`src/rtl/lcd_pkg.sv`:
```
// Shared opcodes, state encoding and helpers for the character-LCD bus responder.
package lcd_pkg;

    localparam logic [7:0] OP_FUNC_SET   = 8'h30;
    localparam logic [7:0] OP_ENTRY_MODE = 8'h06;
    localparam logic [7:0] OP_CLEAR      = 8'h01;
    localparam logic [7:0] OP_DISP_CTRL  = 8'h0C;
    localparam logic [7:0] OP_HOME       = 8'h02;
    localparam logic [7:0] OP_SET_ADDR   = 8'h80;

    // Instructions are decoded by their leading one; these are those bits.
    localparam logic [7:0] MASK_SET_ADDR   = OP_SET_ADDR;
    localparam logic [7:0] MASK_FUNC_SET   = OP_FUNC_SET & 8'hE0;
    localparam logic [7:0] MASK_DISP_CTRL  = OP_DISP_CTRL & 8'hF8;
    localparam logic [7:0] MASK_ENTRY_MODE = OP_ENTRY_MODE & 8'hFC;
    localparam logic [7:0] MASK_HOME       = OP_HOME & 8'hFE;
    localparam logic [7:0] MASK_CLEAR      = OP_CLEAR;

    localparam logic [7:0] SPACE       = 8'h20;
    localparam int         DDRAM_DEPTH = 32;
    localparam int         AC_W        = 5;

    typedef enum logic [1:0] {
        ST_IDLE  = 2'd0,
        ST_EXEC  = 2'd1,
        ST_CLEAR = 2'd2
    } state_e;

    function automatic logic [7:0] lead_one(input logic [7:0] d);
        lead_one = 8'h00;
        for (int i = 0; i < 8; i++) begin
            if (d[i]) lead_one = 8'h01 << i;
        end
    endfunction

    // Byte index is {line, column[2:0], half}.
    function automatic logic [AC_W-1:0] set_addr(input logic [7:0] d);
        set_addr = {d[4], d[2:0], 1'b0};
    endfunction

    function automatic logic [AC_W-1:0] ac_step(input logic [AC_W-1:0] ac, input logic inc);
        ac_step = inc ? ac + 1'b1 : ac - 1'b1;
    endfunction

endpackage

```
`src/rtl/lcd_bus_responder_if.sv`:
```
// Parallel LCD bus as seen between an MCU (master) and the responder (slave).
interface lcd_bus_responder_if;
    logic       LCD_RS;
    logic       LCD_RW;
    logic       LCD_EN;
    logic [7:0] LCD_Data_in;
    logic [7:0] LCD_Data_out;
    logic       LCD_Data_oe;

    modport master (
        output LCD_RS, LCD_RW, LCD_EN, LCD_Data_in,
        input  LCD_Data_out, LCD_Data_oe
    );

    modport slave (
        input  LCD_RS, LCD_RW, LCD_EN, LCD_Data_in,
        output LCD_Data_out, LCD_Data_oe
    );
endinterface

```
`src/rtl/lcd_en_sync.sv`:
```
// Multi-flop synchronizer for the asynchronous LCD_EN strobe plus falling-edge detect.
module lcd_en_sync #(
    parameter int STAGES = 2
) (
    input  logic clk,
    input  logic rst,
    input  logic en_async,
    output logic en_sync,
    output logic fall
);
    logic [STAGES-1:0] sync_q, sync_d;
    logic              prev_q, prev_d;

    always_comb begin
        sync_d = (sync_q << 1) | STAGES'(en_async);
        prev_d = sync_q[STAGES-1];
    end

    always_ff @(posedge clk) begin
        if (rst) begin
            sync_q <= '0;
            prev_q <= 1'b0;
        end else begin
            sync_q <= sync_d;
            prev_q <= prev_d;
        end
    end

    assign en_sync = sync_q[STAGES-1];
    assign fall    = prev_q & ~en_sync;
endmodule

```
`src/rtl/lcd_bus_responder.sv`:
```
// Character-LCD controller bus model: decodes bus cycles into a 32-byte DDRAM,
// address counter, display-on bit and busy/overrun status.
module lcd_bus_responder
    import lcd_pkg::*;
#(
    parameter int BUSY_CYCLES = 72,
    parameter int SYNC_STAGES = 2
) (
    input  logic              clk,
    input  logic              rst,
    lcd_bus_responder_if.slave bus,
    input  logic [AC_W-1:0]   rd_addr,
    output logic [7:0]        rd_data,
    output logic              disp_on,
    output logic              busy,
    output logic              overrun
);
    // state    | meaning
    // ST_IDLE  | ready, bus writes execute
    // ST_EXEC  | busy down-counter running after an executed write
    // ST_CLEAR | filling DDRAM with SPACE, one byte per cycle

    localparam int            CNT_W    = (BUSY_CYCLES > 1) ? $clog2(BUSY_CYCLES) : 1;
    localparam logic [CNT_W-1:0] CNT_LOAD = CNT_W'(BUSY_CYCLES - 1);

    state_e            state_q, state_d;
    logic [CNT_W-1:0]  cnt_q, cnt_d;
    logic [AC_W-1:0]   clr_ptr_q, clr_ptr_d;
    logic [AC_W-1:0]   ac_q, ac_d;
    logic              inc_q, inc_d;
    logic              disp_on_q, disp_on_d;
    logic              overrun_q, overrun_d;
    logic [7:0]        dout_q, dout_d;
    logic [7:0]        rd_data_q, rd_data_d;
    logic [7:0]        ddram_q [DDRAM_DEPTH];
    logic [7:0]        ddram_d [DDRAM_DEPTH];

    logic              en_sync;
    logic              strobe;
    logic              busy_w;
    logic [7:0]        lead;

    lcd_en_sync #(.STAGES(SYNC_STAGES)) u_en_sync (
        .clk      (clk),
        .rst      (rst),
        .en_async (bus.LCD_EN),
        .en_sync  (en_sync),
        .fall     (strobe)
    );

    assign busy_w = (state_q != ST_IDLE);
    assign lead   = lead_one(bus.LCD_Data_in);

    always_comb begin
        state_d   = state_q;
        cnt_d     = cnt_q;
        clr_ptr_d = clr_ptr_q;
        ac_d      = ac_q;
        inc_d     = inc_q;
        disp_on_d = disp_on_q;
        overrun_d = overrun_q;
        dout_d    = dout_q;
        ddram_d   = ddram_q;
        rd_data_d = ddram_q[rd_addr];

        if (en_sync && bus.LCD_RW) begin
            dout_d = bus.LCD_RS ? ddram_q[ac_q] : {busy_w, 2'b00, ac_q};
        end

        if (strobe) begin
            if (bus.LCD_RW) begin
                if (bus.LCD_RS) ac_d = ac_step(ac_q, inc_q);
            end else if (busy_w) begin
                overrun_d = 1'b1;
            end else if (bus.LCD_RS) begin
                ddram_d[ac_q] = bus.LCD_Data_in;
                ac_d          = ac_step(ac_q, inc_q);
                state_d       = ST_EXEC;
                cnt_d         = CNT_LOAD;
            end else if (lead != 8'h00) begin
                state_d = ST_EXEC;
                cnt_d   = CNT_LOAD;
                case (lead)
                    MASK_SET_ADDR:   ac_d      = set_addr(bus.LCD_Data_in);
                    MASK_DISP_CTRL:  disp_on_d = bus.LCD_Data_in[2];
                    MASK_ENTRY_MODE: inc_d     = bus.LCD_Data_in[1];
                    MASK_HOME:       ac_d      = '0;
                    MASK_CLEAR: begin
                        state_d   = ST_CLEAR;
                        clr_ptr_d = '0;
                    end
                    default: ;
                endcase
            end
        end

        // A write is never accepted outside IDLE, so these cannot collide with it.
        case (state_q)
            ST_EXEC: begin
                if (cnt_q == '0) state_d = ST_IDLE;
                else             cnt_d   = cnt_q - 1'b1;
            end
            ST_CLEAR: begin
                ddram_d[clr_ptr_q] = SPACE;
                clr_ptr_d          = clr_ptr_q + 1'b1;
                if (clr_ptr_q == AC_W'(DDRAM_DEPTH - 1)) begin
                    state_d = ST_EXEC;
                    cnt_d   = CNT_LOAD;
                    ac_d    = '0;
                    inc_d   = 1'b1;
                end
            end
            default: ;
        endcase
    end

    always_ff @(posedge clk) begin
        if (rst) begin
            state_q   <= ST_IDLE;
            cnt_q     <= '0;
            clr_ptr_q <= '0;
            ac_q      <= '0;
            inc_q     <= 1'b1;
            disp_on_q <= 1'b0;
            overrun_q <= 1'b0;
            dout_q    <= 8'h00;
            rd_data_q <= SPACE;
            ddram_q   <= '{default: SPACE};
        end else begin
            state_q   <= state_d;
            cnt_q     <= cnt_d;
            clr_ptr_q <= clr_ptr_d;
            ac_q      <= ac_d;
            inc_q     <= inc_d;
            disp_on_q <= disp_on_d;
            overrun_q <= overrun_d;
            dout_q    <= dout_d;
            rd_data_q <= rd_data_d;
            ddram_q   <= ddram_d;
        end
    end

    assign bus.LCD_Data_out = dout_q;
    assign bus.LCD_Data_oe  = en_sync & bus.LCD_RW;
    assign rd_data          = rd_data_q;
    assign disp_on          = disp_on_q;
    assign busy             = busy_w;
    assign overrun          = overrun_q;
endmodule

```
`src/flat_wrapper.sv`:
```
// flat-port wrapper written by rule: the top's interface ports become plain ports
module lcd_bus_responder_flat import lcd_pkg::*;
#(
    parameter int BUSY_CYCLES = 72,
    parameter int SYNC_STAGES = 2
)
  (clk, rst, rd_addr, rd_data, disp_on, busy, overrun, bus_LCD_RS, bus_LCD_RW, bus_LCD_EN, bus_LCD_Data_in, bus_LCD_Data_out, bus_LCD_Data_oe);
  lcd_bus_responder_if bus_i ();
  input  logic clk;
  input  logic rst;
  input  logic [AC_W-1:0] rd_addr;
  output logic [7:0] rd_data;
  output logic disp_on;
  output logic busy;
  output logic overrun;
  input wire logic [$bits(bus_i.LCD_RS)-1:0] bus_LCD_RS;
  input wire logic [$bits(bus_i.LCD_RW)-1:0] bus_LCD_RW;
  input wire logic [$bits(bus_i.LCD_EN)-1:0] bus_LCD_EN;
  input wire logic [$bits(bus_i.LCD_Data_in)-1:0] bus_LCD_Data_in;
  output wire logic [$bits(bus_i.LCD_Data_out)-1:0] bus_LCD_Data_out;
  output wire logic [$bits(bus_i.LCD_Data_oe)-1:0] bus_LCD_Data_oe;
  assign bus_i.LCD_RS = bus_LCD_RS;
  assign bus_i.LCD_RW = bus_LCD_RW;
  assign bus_i.LCD_EN = bus_LCD_EN;
  assign bus_i.LCD_Data_in = bus_LCD_Data_in;
  assign bus_LCD_Data_out = bus_i.LCD_Data_out;
  assign bus_LCD_Data_oe = bus_i.LCD_Data_oe;
  lcd_bus_responder #(.BUSY_CYCLES(BUSY_CYCLES), .SYNC_STAGES(SYNC_STAGES)) u_core (.clk(clk), .rst(rst), .bus(bus_i), .rd_addr(rd_addr), .rd_data(rd_data), .disp_on(disp_on), .busy(busy), .overrun(overrun));
endmodule
```
`config.mk`:
```
export PLATFORM = ihp-sg13g2
export DESIGN_NAME = lcd_bus_responder_flat
export DESIGN_NICKNAME = d
export VERILOG_FILES = /design/src/rtl/lcd_pkg.sv /design/src/rtl/lcd_bus_responder_if.sv /design/src/rtl/lcd_en_sync.sv /design/src/rtl/lcd_bus_responder.sv /design/src/flat_wrapper.sv
export SDC_FILE = /design/constraint.sdc
export NUM_CORES = 1
export LEC_CHECK = 0
export BUFFER_PORTS_ARGS = -buffer_cell sg13g2_buf_2
export CAP_MARGIN = 20
export CORE_MARGIN = 30
export CORE_UTILIZATION = 50
export CTS_BUF_LIST = sg13g2_buf_4
export CTS_CLUSTER_DIAMETER = 30
export CTS_CLUSTER_SIZE = 7
export DETAILED_ROUTE_END_ITERATION = 8
export PLACE_DENSITY_LB_ADDON = 0.08
export SYNTH_ARGS = -nofsm -noshare
export SYNTH_HDL_FRONTEND = slang
export SYNTH_SLANG_ARGS = --single-unit
export TNS_END_PERCENT = 50
```
`constraint.sdc`:
```
create_clock -name clk -period 1.8 [get_ports clk]
set_input_delay 0.18 -clock clk [delete_from_list [all_inputs] [get_ports clk]]
set_output_delay 0.18 -clock clk [all_outputs]
set_load 0.005 [all_outputs]
```
`ihp-sg13g2_excerpts/config.mk`:
```
# From ihp-sg13g2/config.mk (excerpt)
# The design's config.mk overrides what is set with ?=.
export DONT_USE_CELLS += \
sg13g2_lgcp_1 \
sg13g2_sighold \
sg13g2_slgcp_1 \
sg13g2_dfrbp_2
export IO_PLACER_V ?= Metal2
export IO_PLACER_H ?= Metal3
export CORE_MARGIN ?= 17.5
export PLACE_DENSITY ?= 0.65
export MIN_ROUTING_LAYER    ?= Metal2
export MAX_ROUTING_LAYER    ?= Metal5
```
`ihp-sg13g2_excerpts/tech.lef`:
```
# From ihp-sg13g2/lef/sg13g2_tech.lef (excerpt)
LAYER Metal2
  TYPE ROUTING ;
  DIRECTION VERTICAL ;
  PITCH 0.48 ;
  WIDTH 0.20 ;
END Metal2
LAYER Metal3
  TYPE ROUTING ;
  DIRECTION HORIZONTAL ;
  PITCH 0.42 ;
  WIDTH 0.20 ;
END Metal3
LAYER Metal4
  TYPE ROUTING ;
  DIRECTION VERTICAL ;
  PITCH 0.48 ;
  WIDTH 0.20 ;
END Metal4
LAYER Metal5
  TYPE ROUTING ;
  DIRECTION HORIZONTAL ;
  PITCH 0.42 ;
  WIDTH 0.20 ;
END Metal5
# From ihp-sg13g2/lef/sg13g2_stdcell.lef (excerpt)
SITE CoreSite
  CLASS CORE ;
  SIZE 0.48 BY 3.78 ;
END CoreSite
```
`ihp-sg13g2_excerpts/setRC.tcl`:
```
# From ihp-sg13g2/setRC.tcl (excerpt)
# Resistance in kohm and capacitance in pF, per um of wire. Final timing uses extracted values instead.
set_layer_rc -layer Metal2 -resistance 2.53519E-03 -capacitance 1.69121E-04
set_layer_rc -layer Metal3 -resistance 1.54329E-03 -capacitance 1.82832E-04
set_layer_rc -layer Metal4 -resistance 6.31424E-04 -capacitance 1.66454E-04
set_layer_rc -layer Metal5 -resistance 6.84051E-04 -capacitance 8.57431E-05
set_wire_rc -signal -resistance 2.07259E-03 -capacitance 1.73072E-04
set_wire_rc -clock -resistance 2.48603E-03 -capacitance 1.44812E-04
```
`ihp-sg13g2_excerpts/cells.lib`:
```
/* An excerpt, not the whole library; the values are those that the flow read. It holds, for a
   selection of cell families, the type with the most total area after synthesis (run 1). It also
   covers part of the worst setup path after layout (run 1). Delay tables are given for some arcs of
   that path. Other cells, attributes and tables are omitted. */
/* ihp-sg13g2/lib/sg13g2_stdcell_typ_1p20V_25C.lib */
library (sg13g2_stdcell_typ_1p20V_25C) {
  delay_model : table_lookup;
  capacitive_load_unit (1,pf);
  leakage_power_unit : "1pW";
  time_unit : "1ns";
  voltage_unit : "1V";
  nom_temperature : 25;
  nom_voltage : 1.2;
  operating_conditions (sg13g2_stdcell_typ_1p20V_25C) {
    process : 1;
    temperature : 25;
    voltage : 1.2;
  }
  lu_table_template (TIMING_DELAY_7x7ds1) {
    variable_1 : input_net_transition;
    variable_2 : total_output_net_capacitance;
  }
  cell (sg13g2_a21oi_1) {
    area : 9.072;
    cell_leakage_power : 114.477;
    pin (Y) {
      direction : "output";
      function : "!((A1*A2)+B1)";
    }
    pin (A1) {
      direction : "input";
      capacitance : 0.00301392;
    }
    pin (A2) {
      direction : "input";
      capacitance : 0.00304949;
    }
    pin (B1) {
      direction : "input";
      capacitance : 0.00287829;
    }
  }
  cell (sg13g2_and2_1) {
    area : 9.072;
    cell_leakage_power : 137.61;
    pin (X) {
      direction : "output";
      function : "(A*B)";
    }
    pin (A) {
      direction : "input";
      capacitance : 0.00254256;
    }
    pin (B) {
      direction : "input";
      capacitance : 0.00253612;
    }
  }
  cell (sg13g2_and4_1) {
    area : 14.5152;
    pin (X) {
      direction : "output";
      function : "(A*B*C*D)";
      timing () {
        related_pin : "D";
        timing_sense : positive_unate;
        timing_type : combinational;
        cell_rise (TIMING_DELAY_7x7ds1) {
          index_1 ("0.0186, 0.0966, 0.174, 0.3294, 0.6408, 1.263, 2.5074");
          index_2 ("0.001, 0.0234, 0.039, 0.0648, 0.108, 0.18, 0.3");
          values ( \
            "0.139669, 0.222515, 0.268042, 0.340424, 0.460277, 0.659686, 0.992166", \
            "0.167619, 0.250848, 0.296248, 0.368772, 0.488779, 0.688332, 1.02136", \
            "0.188147, 0.272422, 0.317811, 0.390374, 0.51056, 0.710065, 1.04319", \
            "0.219707, 0.306693, 0.352879, 0.425586, 0.545731, 0.74549, 1.07782", \
            "0.266848, 0.358678, 0.406037, 0.478739, 0.599117, 0.799065, 1.13135", \
            "0.328531, 0.433812, 0.482444, 0.556144, 0.67682, 0.876498, 1.209", \
            "0.406744, 0.535035, 0.590055, 0.667628, 0.790693, 0.991839, 1.32368" \
          );
        }
      }
    }
    pin (A) {
      direction : "input";
      capacitance : 0.00236977;
    }
    pin (B) {
      direction : "input";
      capacitance : 0.00249579;
    }
    pin (C) {
      direction : "input";
      capacitance : 0.00249119;
    }
    pin (D) {
      direction : "input";
      capacitance : 0.00249915;
    }
  }
  cell (sg13g2_buf_8) {
    area : 23.5872;
    cell_leakage_power : 692.69;
    pin (X) {
      direction : "output";
      function : "A";
      timing () {
        related_pin : "A";
        timing_sense : positive_unate;
        timing_type : combinational;
        cell_rise (TIMING_DELAY_7x7ds1) {
          index_1 ("0.0186, 0.0966, 0.174, 0.3294, 0.6408, 1.263, 2.5074");
          index_2 ("0.001, 0.1872, 0.312, 0.5184, 0.864, 1.44, 2.4");
          values ( \
            "0.0558704, 0.128711, 0.172578, 0.244419, 0.365035, 0.565099, 0.898737", \
            "0.0936785, 0.167695, 0.211413, 0.283443, 0.403843, 0.604508, 0.938082", \
            "0.118276, 0.194256, 0.23788, 0.309986, 0.430223, 0.630608, 0.964049", \
            "0.153844, 0.234287, 0.277558, 0.348997, 0.468887, 0.668695, 1.00243", \
            "0.202884, 0.292883, 0.335451, 0.406911, 0.526009, 0.725633, 1.05896", \
            "0.269509, 0.377137, 0.419155, 0.489546, 0.608051, 0.806617, 1.13888", \
            "0.359444, 0.487487, 0.536873, 0.606497, 0.725066, 0.923544, 1.25452" \
          );
        }
      }
    }
    pin (A) {
      direction : "input";
      capacitance : 0.00856578;
    }
  }
  cell (sg13g2_dfrbpq_1) {
    area : 48.9888;
    cell_leakage_power : 510.516;
    pin (Q) {
      direction : "output";
      function : "IQ";
      timing () {
        related_pin : "CLK";
        timing_sense : non_unate;
        timing_type : rising_edge;
        cell_rise (TIMING_DELAY_7x7ds1) {
          index_1 ("0.0186, 0.0966, 0.174, 0.3294, 0.6408, 1.263, 2.5074");
          index_2 ("0.001, 0.0234, 0.039, 0.0648, 0.108, 0.18, 0.3");
          values ( \
            "0.156312, 0.221556, 0.264872, 0.336742, 0.456284, 0.655461, 0.98727", \
            "0.193883, 0.259702, 0.303134, 0.374646, 0.494267, 0.693571, 1.02603", \
            "0.219552, 0.28525, 0.328671, 0.400172, 0.519756, 0.718981, 1.05283", \
            "0.258003, 0.323679, 0.367198, 0.438686, 0.558207, 0.75734, 1.0894", \
            "0.313349, 0.378983, 0.422406, 0.494019, 0.613563, 0.812697, 1.14462", \
            "0.389671, 0.455303, 0.498808, 0.570266, 0.689911, 0.889149, 1.22102", \
            "0.492522, 0.55849, 0.601935, 0.673454, 0.793027, 0.992345, 1.32417" \
          );
        }
      }
    }
    pin (CLK) {
      direction : "input";
      capacitance : 0.00276968;
    }
    pin (D) {
      direction : "input";
      capacitance : 0.00141962;
    }
    pin (RESET_B) {
      direction : "input";
      capacitance : 0.00508666;
    }
    ff (IQ,IQN) {
      clear : "RESET_B'";
      clocked_on : "CLK";
      next_state : "D";
    }
  }
  cell (sg13g2_mux4_1) {
    area : 38.1024;
    cell_leakage_power : 464.975;
    pin (X) {
      direction : "output";
      function : "(A0*(!S0*!S1))+(A1*(S0*!S1))+(A2*(!S0*S1))+(A3*(S0*S1))";
    }
    pin (A0) {
      direction : "input";
      capacitance : 0.0027824;
    }
    pin (A1) {
      direction : "input";
      capacitance : 0.00275974;
    }
    pin (A2) {
      direction : "input";
      capacitance : 0.00278105;
    }
    pin (A3) {
      direction : "input";
      capacitance : 0.00284281;
    }
    pin (S0) {
      direction : "input";
      capacitance : 0.00824878;
    }
    pin (S1) {
      direction : "input";
      capacitance : 0.00501805;
    }
  }
}
```
# ---- The excerpt's cells in the synthesized netlist (run 1)
# cell n total_area_um2
set synth_cell_usage {}
lappend synth_cell_usage {dfrbpq_1 297 14549.7}
lappend synth_cell_usage {mux4_1 135 5143.8}
lappend synth_cell_usage {and2_1 231 2095.6}
lappend synth_cell_usage {buf_8 48 1132.2}
lappend synth_cell_usage {a21oi_1 74 671.3}
lappend synth_cell_usage {and4_1 5 72.6}
lappend synth_cell_usage {{types not in the excerpt (32)} 804 9571.5}
lappend synth_cell_usage {{all cells} 1594 33236.7}

# ---- Slew, load and delay along the final worst setup path (run 1)
# Loads are pin plus wire capacitance. Wire resistance can move a delay away from a plain table lookup.
dict set report layout_path_start {
  path_type {register to register}
  launch_clk_at_ns 0.4812
}
# cell arc edges input_wire_delay_ns in_slew_ns load_pF arc_delay_ns out_arrival_ns
set layout_arcs {}
lappend layout_arcs {dfrbpq_1 {CLK -> Q} {rise -> rise} 0.0000 0.0394 0.0596 0.3312 0.8124}
lappend layout_arcs {buf_8 {A -> X} {rise -> rise} 0.0024 0.2458 0.0748 0.1647 0.9795}
lappend layout_arcs {buf_2 {A -> X} {rise -> rise} 0.0012 0.0564 0.0925 0.2082 1.1889}
lappend layout_arcs {buf_1 {A -> X} {rise -> rise} 0.0009 0.1937 0.0246 0.1780 1.3679}
lappend layout_arcs {mux4_1 {S0 -> X} {rise -> fall} 0.0002 0.1073 0.0091 0.2672 1.6353}
lappend layout_arcs {a22oi_1 {B1 -> Y} {fall -> rise} 0.0002 0.0558 0.0045 0.0924 1.7279}
lappend layout_arcs {and4_1 {D -> X} {rise -> rise} 0.0000 0.0806 0.0118 0.2021 1.9300}
lappend layout_arcs {o21ai_1 {A1 -> Y} {rise -> fall} 0.0002 0.0717 0.0021 0.0695 1.9997}
dict set report layout_path_end {
  arrival_time_ns 1.9997
  required_ns 2.1558
  slack_ns 0.1561
}

==> results of run 1 <==
-- worst reg2reg max path, stage by stage (launching register included) --
cell and delay (ps):
dfrbpq_1 330, buf_8 170, buf_2 210, buf_1 180
mux4_1 270, a22oi_1 90, and4_1 200, o21ai_1 70
-- flip-flops by register name, summed over array words and instances (netlist names), 2 cells and up --
signal,count
u_core.cnt_q,7
u_core.ac_q,5
u_core.state_q,2
u_core.clr_ptr_q,5
u_core.rd_data,8
u_core.u_en_sync.sync_q,2
u_core.ddram_q,256
u_core.bus.LCD_Data_out,8
-- stage by stage --
step	worst slack [ps]	cell area, sq um	hold slack (ps)
6_report	156	37100	51.3
5_1_grt	0.845	37100	20.7
4_1_cts	165	37000	21.9
3_5_place_dp	176	34600	251
3_3_place_gp	193	34600	254
2_1_floorplan	451	35400	246
-- final timing paths --
path	slack (ps)	from	endpoint
worst max-delay path	160	u_core.ac_q[0]$_SDFF_PP0_	u_core.bus.LCD_Data_out[7]$_SDFFE_PP0P_
worst min-delay path	50	rd_addr[1]	u_core.rd_data[4]$_SDFF_PP0_
worst max register to register	160	u_core.ac_q[0]$_SDFF_PP0_	u_core.bus.LCD_Data_out[7]$_SDFFE_PP0P_
worst min register to register	260	u_core.u_en_sync.sync_q[0]$_SDFF_PP0_	u_core.u_en_sync.sync_q[1]$_SDFF_PP0_
-- power groups by stage --
stage	logic (mW)	registers (mW)	clock network [mW]
after global routing	0.779	8.82	5.30
after detailed placement	0.709	8.93	0
final	0.730	8.83	4.96
after floorplan	0.559	8.92	0
after CTS	0.714	8.83	4.95
after global placement	0.708	8.93	0
-- logic make-up after synthesis --
kind of cell,count (synthesis)
buffers and inverters,235
AO/OA/AOI/OAI,186
XOR/XNOR,4
AND/OR/NAND/NOR,495
multiplexers,376
flip-flops,297
other,1
-- layout by cell type (no fill, tap or decap), drive strengths merged, types with 5 or more instances in the layout --
master and n:
a22oi 34, nor2 67, nand2 69, nand3b 8, tiehi 297, a221oi 9
inv 89, or3 5, o21ai 66, dfrbpq 297, and2 231, buf 351
a21oi 75, and4 5, mux4 135, nand2b 17, mux2 241, nor3 13
nand3 45, nor2b 22
-- what timing repair did --
| action | CTS | global route |
|---|---|---|
| hold buffers | 3 | 1 |
| endpoints found under the hold margin | 5 | 1 |
| setup endpoints to repair | 0 | 0 |
-- area by class of cell --
cell class	instances	area, sq um
clock buffer	129	1870
clock inverter	67	474
fill	3528	29100
inverter	22	122
multi-input combinational	1061	15900
sequential	297	14500
tie	297	2160
timing repair buffer	226	1980
-- per-layer routing --
| metal | routed length (um) | vias up |
|---|---|---|
| Metal5 | 93 | - |
| Metal4 | 3330 | 14 |
| Metal3 | 37700 | 392 |
| Metal2 | 38600 | 6345 |
| Metal1 | - | 6659 |
==> impl_metrics.py, run 1 <==
metrics = {
    "yosys": {
        "ys_types": 38,
        "synth_top_flop_cell": "dfrbpq_1",
        "yosysSeqAreaShare_pct": 43.8,
        "yosysMostFrequentCell": "dfrbpq_1",
        "synthTopCellsByArea": "dfrbpq_1 (44%), mux4_1 (15%), mux2_1 (13%)",
        "yosys_warnings": 1,
        "synth_comb_area_leader": "multiplexers",
        "synth_top_area_share_pct": 43.8,
        "synth_compound_area_share_pct": 5.44,
        "synthMuxAreaShare_pct": 28.6,
        "synth_area_sq_um": 33200,
        "yosys-top-cells-count": "dfrbpq_1 (297), mux2_1 (241), and2_1 (231), mux4_1 (135)",
        "avgSynthCellArea_sq_um": 20.9,
        "synth_xor_area_share_pct": 0.175,
        "ys_ff_latch": 297,
        "synth_top_area_cell": "dfrbpq_1",
        "syn_inst": 1594,
        "yosys.area_share.simple_pct": 13.6,
    },
    "drt": {
        "drt-initial-drc-count": 998,
        "route.vias.total": 13400,
        "via_per_inst": 6.39,
        "drt.antenna.violating_nets": 0,
        "avgRoutedWirePerCell_um": 38.0,
        "wl_um": 79700,
        "drc": 0,
        "dr.pass1.iters": 5,
    },
    "timing": {
        "setup_viol": 0,
        "worst_pin_slew_ps": 448,
        "hold_viol_final": 0,
        "fin_crit_sh_pct": 91.3,
        "fin_crit_ps": 1640,
        "report.final.slew_viol_count": 0,
        "drv_fanout": 1,
        "grt_setup_unrepaired": "false",
        "finalClockSkew_ps": 31.2,
        "fmax_mhz": 608,
        "finalSetupTns_ps": 0,
        "slew_headroom_pct": 82.1,
    },
    "global_route": {
        "grt_usage_pct": 10.2,
        "grt_max_degree": 17,
        "grt_pass1_wl_um": 115000,
        "grt-ovfl-total": 0,
        "grtUsagemetal2_pct": 23.5,
        "busiest_layer": "Metal2",
        "grtUsagemetal4_pct": 0.321,
        "use_metal3_pct": 17.4,
        "grt_pass1_vias": 13900,
        "grt_antenna_before_repair": 0,
    },
    "place": {
        "post-dp-hpwl_um": 63300,
        "placed_cells": 1899,
        "io_buffers": 37,
        "place.gp.congestion": 0.545,
    },
    "power": {
        "finalPower_mw": 14.5,
        "clockPowerShare_pct": 34.2,
        "p_int_mw": 11.9,
        "p_switching_mw": 2.59,
        "combinationalPowerShare_pct": 5.0,
        "swShare_pct": 17.8,
        "power_frac_seq_pct": 60.8,
        "ir_drop_uv": 5260,
        "p_per_area_nw_per_um2": 392,
        "p_leak_nw": 2000,
    },
    "critical_path": {
        "cp_slowest_cell": "dfrbpq_1",
        "path_delay_family": "buffers and inverters",
        "reg2reg_depth": 7,
        "crit_chain": "buf_8, buf_2, buf_1, mux4_1, a22oi_1, and4_1, o21ai_1",
        "crit_buf_inv": 3,
        "critPathLaunchType": "register",
        "critical_path_arrival_ps": 2000,
        "required_ps": 2160,
        "worst-setup-path-type": "register to register",
        "cp_max_fo": 8,
        "cpPeakStageDelay_ps": 330,
        "endpoint_kind": "register",
        "worst-path-stages": 7,
    },
    "floorplan": {
        "initial_core_util_pct": 50.3,
        "num_io_pins": 38,
        "num_rows": 68,
        "tap_cells": 0,
        "die-height_um": 318,
        "core_area_sq_um": 66100,
        "die_x_um": 318,
        "fp.dieArea_sq_um": 101000,
    },
    "run_status": {
        "status": "finished with violations",
        "violations": "fanout limit",
    },
    "clocking": {
        "clk_pin_slew_worst_paths_ps": 40,
        "cts_root_buffer": "buf_4",
        "cts_resized": 0,
        "cts_tree": "done",
        "cts_max_level": 4,
        "clkLatencyLatePin_ps": 490,
        "cts_setup_buffers": 0,
        "cts.sinks": 297,
        "clockBufferDepth": 3,
        "numCtsBuffers": 116,
    },
    "cells_and_area": {
        "final_layout_size_suffix_gt1_share_pct": 14.2,
        "stdcell_count": 2099,
        "area_growth_syn_to_layout_pct": 11.5,
        "final_nets": 2039,
        "n_antenna_cell": 0,
        "utilization_pct": 56.0,
    },
    "worst_hold_path": {
        "holdCritPathClass": "input pin to register",
        "min_path_cells": 3,
    },
    "flow_run": {
        "drv_cap": 0,
    },
}
Power figures use the tool's default switching activity.
==> run 2: changes to the inputs <==
- SYNTH_HIERARCHICAL: default -> 1
- clock period: 1.8 -> 1.55 ns (I/O delays scaled with it)
==> impl_metrics.py, run 2 <==
metrics = {
    "cells_and_area": {
        "final_layout_size_suffix_gt1_share_pct": 15.5,
        "largest_reg_flops": 256,
        "final_common_cell": "tiehi",
        "area_growth_syn_to_layout_pct": 17.3,
        "final_nets": 2202,
        "regMostFlops": "u_core/ddram_q",
        "n_antenna_cell": 0,
        "utilization_pct": 59.3,
        "layout_common_cells": "tiehi (297), dfrbpq_1 (294), mux2_1 (234)",
        "final.fill_count": 3382,
    },
    "yosys": {
        "yosysSeqAreaShare_pct": 44.6,
        "ys_ff_latch": 297,
        "yosysMostFrequentCell": "dfrbpq_1",
        "synth_area_sq_um": 32700,
        "yosys_warnings": 5,
        "yosys-top-cells-count": "dfrbpq_1 (297), mux2_1 (234), and2_1 (194), nand2_1 (135), mux4_1 (119)",
        "synth_top_area_cell": "dfrbpq_1",
        "avgSynthCellArea_sq_um": 19.5,
        "synth_top_area_share_pct": 44.6,
        "synth_top_flop_cell": "dfrbpq_1",
        "syn_inst": 1671,
        "synthTopCellsByArea": "dfrbpq_1 (45%), mux4_1 (14%), mux2_1 (13%)",
        "ys_types": 39,
    },
    "power": {
        "p_int_mw": 13.5,
        "p_per_area_nw_per_um2": 430,
        "p_leak_nw": 1840,
        "clockPowerShare_pct": 32.5,
        "finalPower_mw": 16.5,
        "combinationalPowerShare_pct": 5.2,
        "p_switching_mw": 2.94,
        "swShare_pct": 17.9,
        "power_frac_seq_pct": 62.3,
        "ir_drop_uv": 10300,
    },
    "timing": {
        "fmax_mhz": 662,
        "worst_pin_slew_ps": 377,
        "report.final.slew_viol_count": 0,
        "fin_crit_ps": 1510,
        "fin_crit_sh_pct": 97.4,
        "setup_viol": 0,
        "drv_fanout": 1,
        "hold_viol_final": 0,
        "slew_headroom_pct": 85.0,
        "finalClockSkew_ps": 30.2,
    },
    "global_route": {
        "grt_usage_pct": 10.7,
        "grt_antenna_before_repair": 0,
        "grt_pass1_wl_um": 118000,
        "grt_max_degree": 17,
        "grt_pass1_vias": 14500,
        "grt-ovfl-total": 0,
    },
    "critical_path": {
        "required_ps": 1890,
        "critical_path_arrival_ps": 1850,
        "cp_max_fo": 8,
        "reg2reg_slack_ps": 40,
        "worst-setup-path-type": "register to register",
        "endpoint_kind": "register",
        "critPathLaunchType": "register",
    },
    "run_status": {
        "status": "finished with violations",
        "violations": "fanout limit",
    },
    "floorplan": {
        "num_rows": 67,
        "tap_cells": 0,
        "fp.dieArea_sq_um": 99600,
        "die_x_um": 316,
        "num_io_pins": 38,
        "initial_core_util_pct": 50.6,
        "die-height_um": 316,
        "core_area_sq_um": 64600,
    },
    "clocking": {
        "cts_max_level": 4,
        "cts.sinks": 297,
        "numCtsBuffers": 113,
        "clk_pin_slew_worst_paths_ps": 40,
        "cts_root_buffer": "buf_4",
        "clkLatencyLatePin_ps": 480,
        "clockBufferDepth": 3,
        "cts_tree": "done",
    },
    "flow_run": {
        "drv_cap": 0,
    },
    "drt": {
        "wl_um": 82100,
        "drt-metal2-wl_um": 40100,
        "via_per_inst": 6.34,
        "dr.pass1.iters": 5,
        "metal3_length_um": 38300,
        "route.vias.total": 14300,
        "avgRoutedWirePerCell_um": 36.4,
        "drc": 0,
        "drt.antenna.violating_nets": 0,
        "drt-initial-drc-count": 839,
        "wl_metal4_um": 3460,
    },
    "place": {
        "place.gp.congestion": 0.547,
        "post-dp-hpwl_um": 63400,
        "io_buffers": 37,
    },
    "worst_hold_path": {
        "holdCritPathClass": "input pin to register",
    },
}
## run 2: changes by cell type after synthesis, sizes merged, moves of 14 or more
cell and delta:
nand2 +71, nand3 +14, and2 -37, a21oi +31, nor2b +19, nor2 -17, mux4 -16
## run 2: worst max-delay path: stages (launching register included)
cell and delay, ps:
dfrbpq_1 170, nor2b_1 120, buf_2 110, nand2b_1 90
nor2_2 100, nand3_1 100, buf_4 110, buf_8 100
nor2b_2 110, buf_2 140, mux2_1 170, and2_1 80
## run 2: layout make-up
type	count	area, sq um	share of cell area [%]
flip-flops and latches	297	14600	38.0
multi-input cells	1139	15900	41.6
tie cells	297	2160	5.63
clock buffers	113	1640	4.28
repair buffers	311	3350	8.76
clock inverters	70	510	1.33
inverters	25	143	0.374
## run 2: worst paths after layout
kind	startpoint	end	depth (start not counted)
hold reg to reg	u_core/u_en_sync/sync_q[0]$_SDFF_PP0_	u_core/u_en_sync/sync_q[1]$_SDFF_PP0_	1
hold / removal	bus_LCD_Data_in[5]	u_core/ddram_q[77]$_SDFF_PP1_	4
setup / recovery	u_core/u_en_sync/prev_q$_SDFF_PP0_	u_core/ddram_q[227]$_SDFF_PP0_	11
setup reg to reg	u_core/u_en_sync/prev_q$_SDFF_PP0_	u_core/ddram_q[227]$_SDFF_PP0_	11
## run 2: layer usage
metal | vias to the layer above | track usage (%) | share of wire, %
Metal5 | - | 0 | 0.26
Metal3 | 485 | 18.1 | 47
Metal2 | 6730 | 25.1 | 49
Metal1 | 7044 | - | -
Metal4 | 27 | 0.322 | 4.2
## run 2: stage by stage
| stage | hold WS [ps] | instances | cell area [sq um] | setup TNS [ps] | setup slack [ps] |
|---|---|---|---|---|---|
| after floorplan | 205 | 1966 | 34800 | 0 | 216 |
| after global routing | 26.7 | 2252 | 38300 | -926 | -40.8 |
| final | 53.7 | 2252 | 38300 | 0 | 39.8 |
| after detailed placement | 266 | 2061 | 35900 | -1020 | -198 |
| after global placement | 264 | 2059 | 35900 | -6.11 | -4.79 |
| after CTS | 1.31 | 2247 | 38100 | -24.0 | -15.8 |
## run 2: logic make-up (layout without fill, tap and decap cells)
group,Yosys count,after routing,synth area share (%)
buffers and inverters,233,519,6.67
AOI/OAI and AO/OA,209,209,6.23
other,2,297,0.0445
DFF,297,297,44.6
muxes,353,353,26.9
and+or+nand+nor,572,572,15.4
xor gates and xnor gates,5,5,0.222
## run 2: power groups by stage
stage / sequential (mW) / clock, mW / combinational [mW]
finish: 10.2 / 5.35 / 0.856
floorplan: 10.4 / 0 / 0.586
global placement: 10.4 / 0 / 0.822
global route: 10.2 / 5.72 / 0.915
CTS: 10.2 / 5.33 / 0.832
detailed placement: 10.4 / 0 / 0.826
## run 2: repair_timing
action,CTS,global route
gates resized for setup,7,18
hold buffers,3,4
setup buffers,0,1
setup endpoints to repair,9,152
endpoints found under the hold margin,3,5
pin swaps,1,2
==> run 3: changes to the inputs <==
- SYNTH_HIERARCHICAL: 1 -> default
==> impl_metrics.py, run 3 (synthesized netlist as in run 1, its figures left out) <==
metrics = {
    "worst_hold_path": {
        "hp-start": "bus_LCD_Data_in[1]",
        "min_to": "u_core.ddram_q[49]$_SDFF_PP0_",
        "holdCritPathClass": "input pin to register",
        "min_path_cells": 3,
    },
    "cells_and_area": {
        "final_common_cell": "tiehi",
        "final_nets": 2106,
        "layout_common_cells": "tiehi (297), dfrbpq_1 (294), mux2_1 (240)",
        "stdcell_count": 2173,
        "final.fill_count": 3415,
        "area_growth_syn_to_layout_pct": 15.8,
        "n_antenna_cell": 0,
        "final_layout_size_suffix_gt1_share_pct": 17.3,
        "largest_reg_flops": 256,
        "regMostFlops": "u_core.ddram_q",
    },
    "floorplan": {
        "core_area_sq_um": 66100,
        "tap_cells": 0,
        "fp.dieArea_sq_um": 101000,
        "initial_core_util_pct": 50.3,
        "die-height_um": 318,
        "num_rows": 68,
        "die_x_um": 318,
        "num_io_pins": 38,
    },
    "place": {
        "placed_cells": 1954,
        "io_buffers": 37,
        "place.gp.congestion": 0.541,
        "post-dp-hpwl_um": 64000,
    },
    "global_route": {
        "grt_max_degree": 17,
        "grt-ovfl-total": 0,
        "grt_antenna_before_repair": 0,
        "grt_usage_pct": 10.3,
        "grtUsagemetal4_pct": 0.571,
        "busiest_layer": "Metal2",
        "grt_pass1_vias": 14000,
        "grt_pass1_wl_um": 116000,
        "grtUsagemetal2_pct": 23.6,
        "use_metal3_pct": 17.4,
    },
    "timing": {
        "fin_crit_sh_pct": 96.9,
        "report.final.slew_viol_count": 0,
        "finalClockSkew_ps": 37.6,
        "hold_viol_final": 0,
        "grt_setup_unrepaired": "true",
        "setup_viol": 0,
        "hold_slack_ps": 82.9,
        "fin_crit_ps": 1500,
        "drv_fanout": 1,
        "worst_pin_slew_ps": 415,
        "slew_headroom_pct": 83.5,
        "fmax_mhz": 666,
    },
    "clocking": {
        "cts_tree": "done",
        "cts.sinks": 297,
        "clk_pin_slew_worst_paths_ps": 40,
        "cts_root_buffer": "buf_4",
        "clkLatencyLatePin_ps": 480,
        "numCtsBuffers": 116,
        "cts_max_level": 4,
        "clockBufferDepth": 3,
    },
    "drt": {
        "route.vias.total": 13400,
        "avgRoutedWirePerCell_um": 37.3,
        "drt.antenna.violating_nets": 0,
        "dr.pass1.iters": 5,
        "wl_um": 81100,
        "drc": 0,
        "via_per_inst": 6.19,
        "drt-initial-drc-count": 904,
    },
    "power": {
        "p_leak_nw": 1950,
        "p_per_area_nw_per_um2": 443,
        "ir_drop_uv": 6370,
    },
    "run_status": {
        "violations": "fanout limit",
        "status": "finished with violations",
    },
    "critical_path": {
        "required_ps": 1890,
        "reg2reg_slack_ps": 50,
        "cp_max_fo": 8,
        "crit_chain": "buf_8, buf_4, buf_4, mux2_1, a22oi_1, o21ai_1, a21oi_1, and4_1, o21ai_1",
        "critPathLaunchType": "register",
        "critical_path_arrival_ps": 1850,
        "endpoint_kind": "register",
        "reg2reg_depth": 9,
        "crit_buf_inv": 3,
        "path_delay_family": "buffers and inverters",
        "cpPeakStageDelay_ps": 210,
        "r2r-end": "u_core.bus.LCD_Data_out[7]$_SDFFE_PP0P_",
        "r2r-start": "u_core.ac_q[0]$_SDFF_PP0_",
        "worst-setup-path-type": "register to register",
        "cp_slowest_cell": "dfrbpq_2",
        "crit_start": "u_core.ac_q[0]$_SDFF_PP0_",
    },
    "flow_run": {
        "drv_cap": 0,
    },
}
run 3: final cells by class:
type	instances	area [sq um]	area share [%]
Tie cell	297	2160	5.60
Clock buffer	129	1870	4.87
Inverter	22	122	0.316
Sequential cell	297	14600	37.8
Multi-Input combinational cell	1061	15900	41.4
Timing Repair Buffer	293	3290	8.54
Clock inverter	74	566	1.47
run 3: worst max path at each step:
| stage | to | depth (start not counted) |
|---|---|---|
| after floorplan | u_core.ddram_q[160]$_SDFF_PP0_ | 11 |
| after global placement | u_core.ddram_q[215]$_SDFF_PP0_ | 7 |
| after detailed placement | u_core.ddram_q[215]$_SDFF_PP0_ | 7 |
| after CTS | u_core.bus.LCD_Data_out[7]$_SDFFE_PP0P_ | 9 |
| after global routing | u_core.ddram_q[4]$_SDFF_PP0_ | 8 |
| final | u_core.bus.LCD_Data_out[7]$_SDFFE_PP0P_ | 9 |
run 3: power by group:
part | total, mW | switching [mW] | internal (mW)
clock network | 5.89 | 2.60 | 3.29
logic | 0.918 | 0.489 | 0.428
registers | 10.3 | 0.00913 | 10.2
total | 17.1 | 3.10 | 14.0
run 3: tightest hold or removal path: cells and delay by family:
kind / cells / cell delay, ps
muxes: 1 / 140
buffers and inverters: 1 / 130
and+or+nand+nor: 1 / 70
run 3: repair_timing:
action / in CTS / in global routing
gates resized for setup: 2 / 15
hold buffers: 7 / 1
endpoints found under the hold margin: 7 / 1
pin swaps: 1 / 4
endpoints found under the setup margin: 21 / 114
setup buffers: 2 / 6
run 3: metrics by stage:
stage | setup slack (ps) | power (mW) | TNS (ps) | cell area, sq um | util [%]
after floorplan | 201 | 11.0 | 0 | 35400 | -
after global placement | 4.24 | 11.2 | 0 | 35700 | 54.0
after detailed placement | -23.2 | 11.2 | -287 | 35700 | 54.0
after CTS | 2.47 | 17.0 | 0 | 38300 | 57.9
after global routing | -30.7 | 17.6 | -38.2 | 38500 | 58.2
final | 47.8 | 17.1 | 0 | 38500 | 58.2
run 3: per-layer routing:
metal | vias to the layer above | routed length, um
Metal1 | 6828 | -
Metal2 | 6243 | 39500
Metal3 | 349 | 37900
Metal4 | 25 | 3110
Metal5 | - | 526
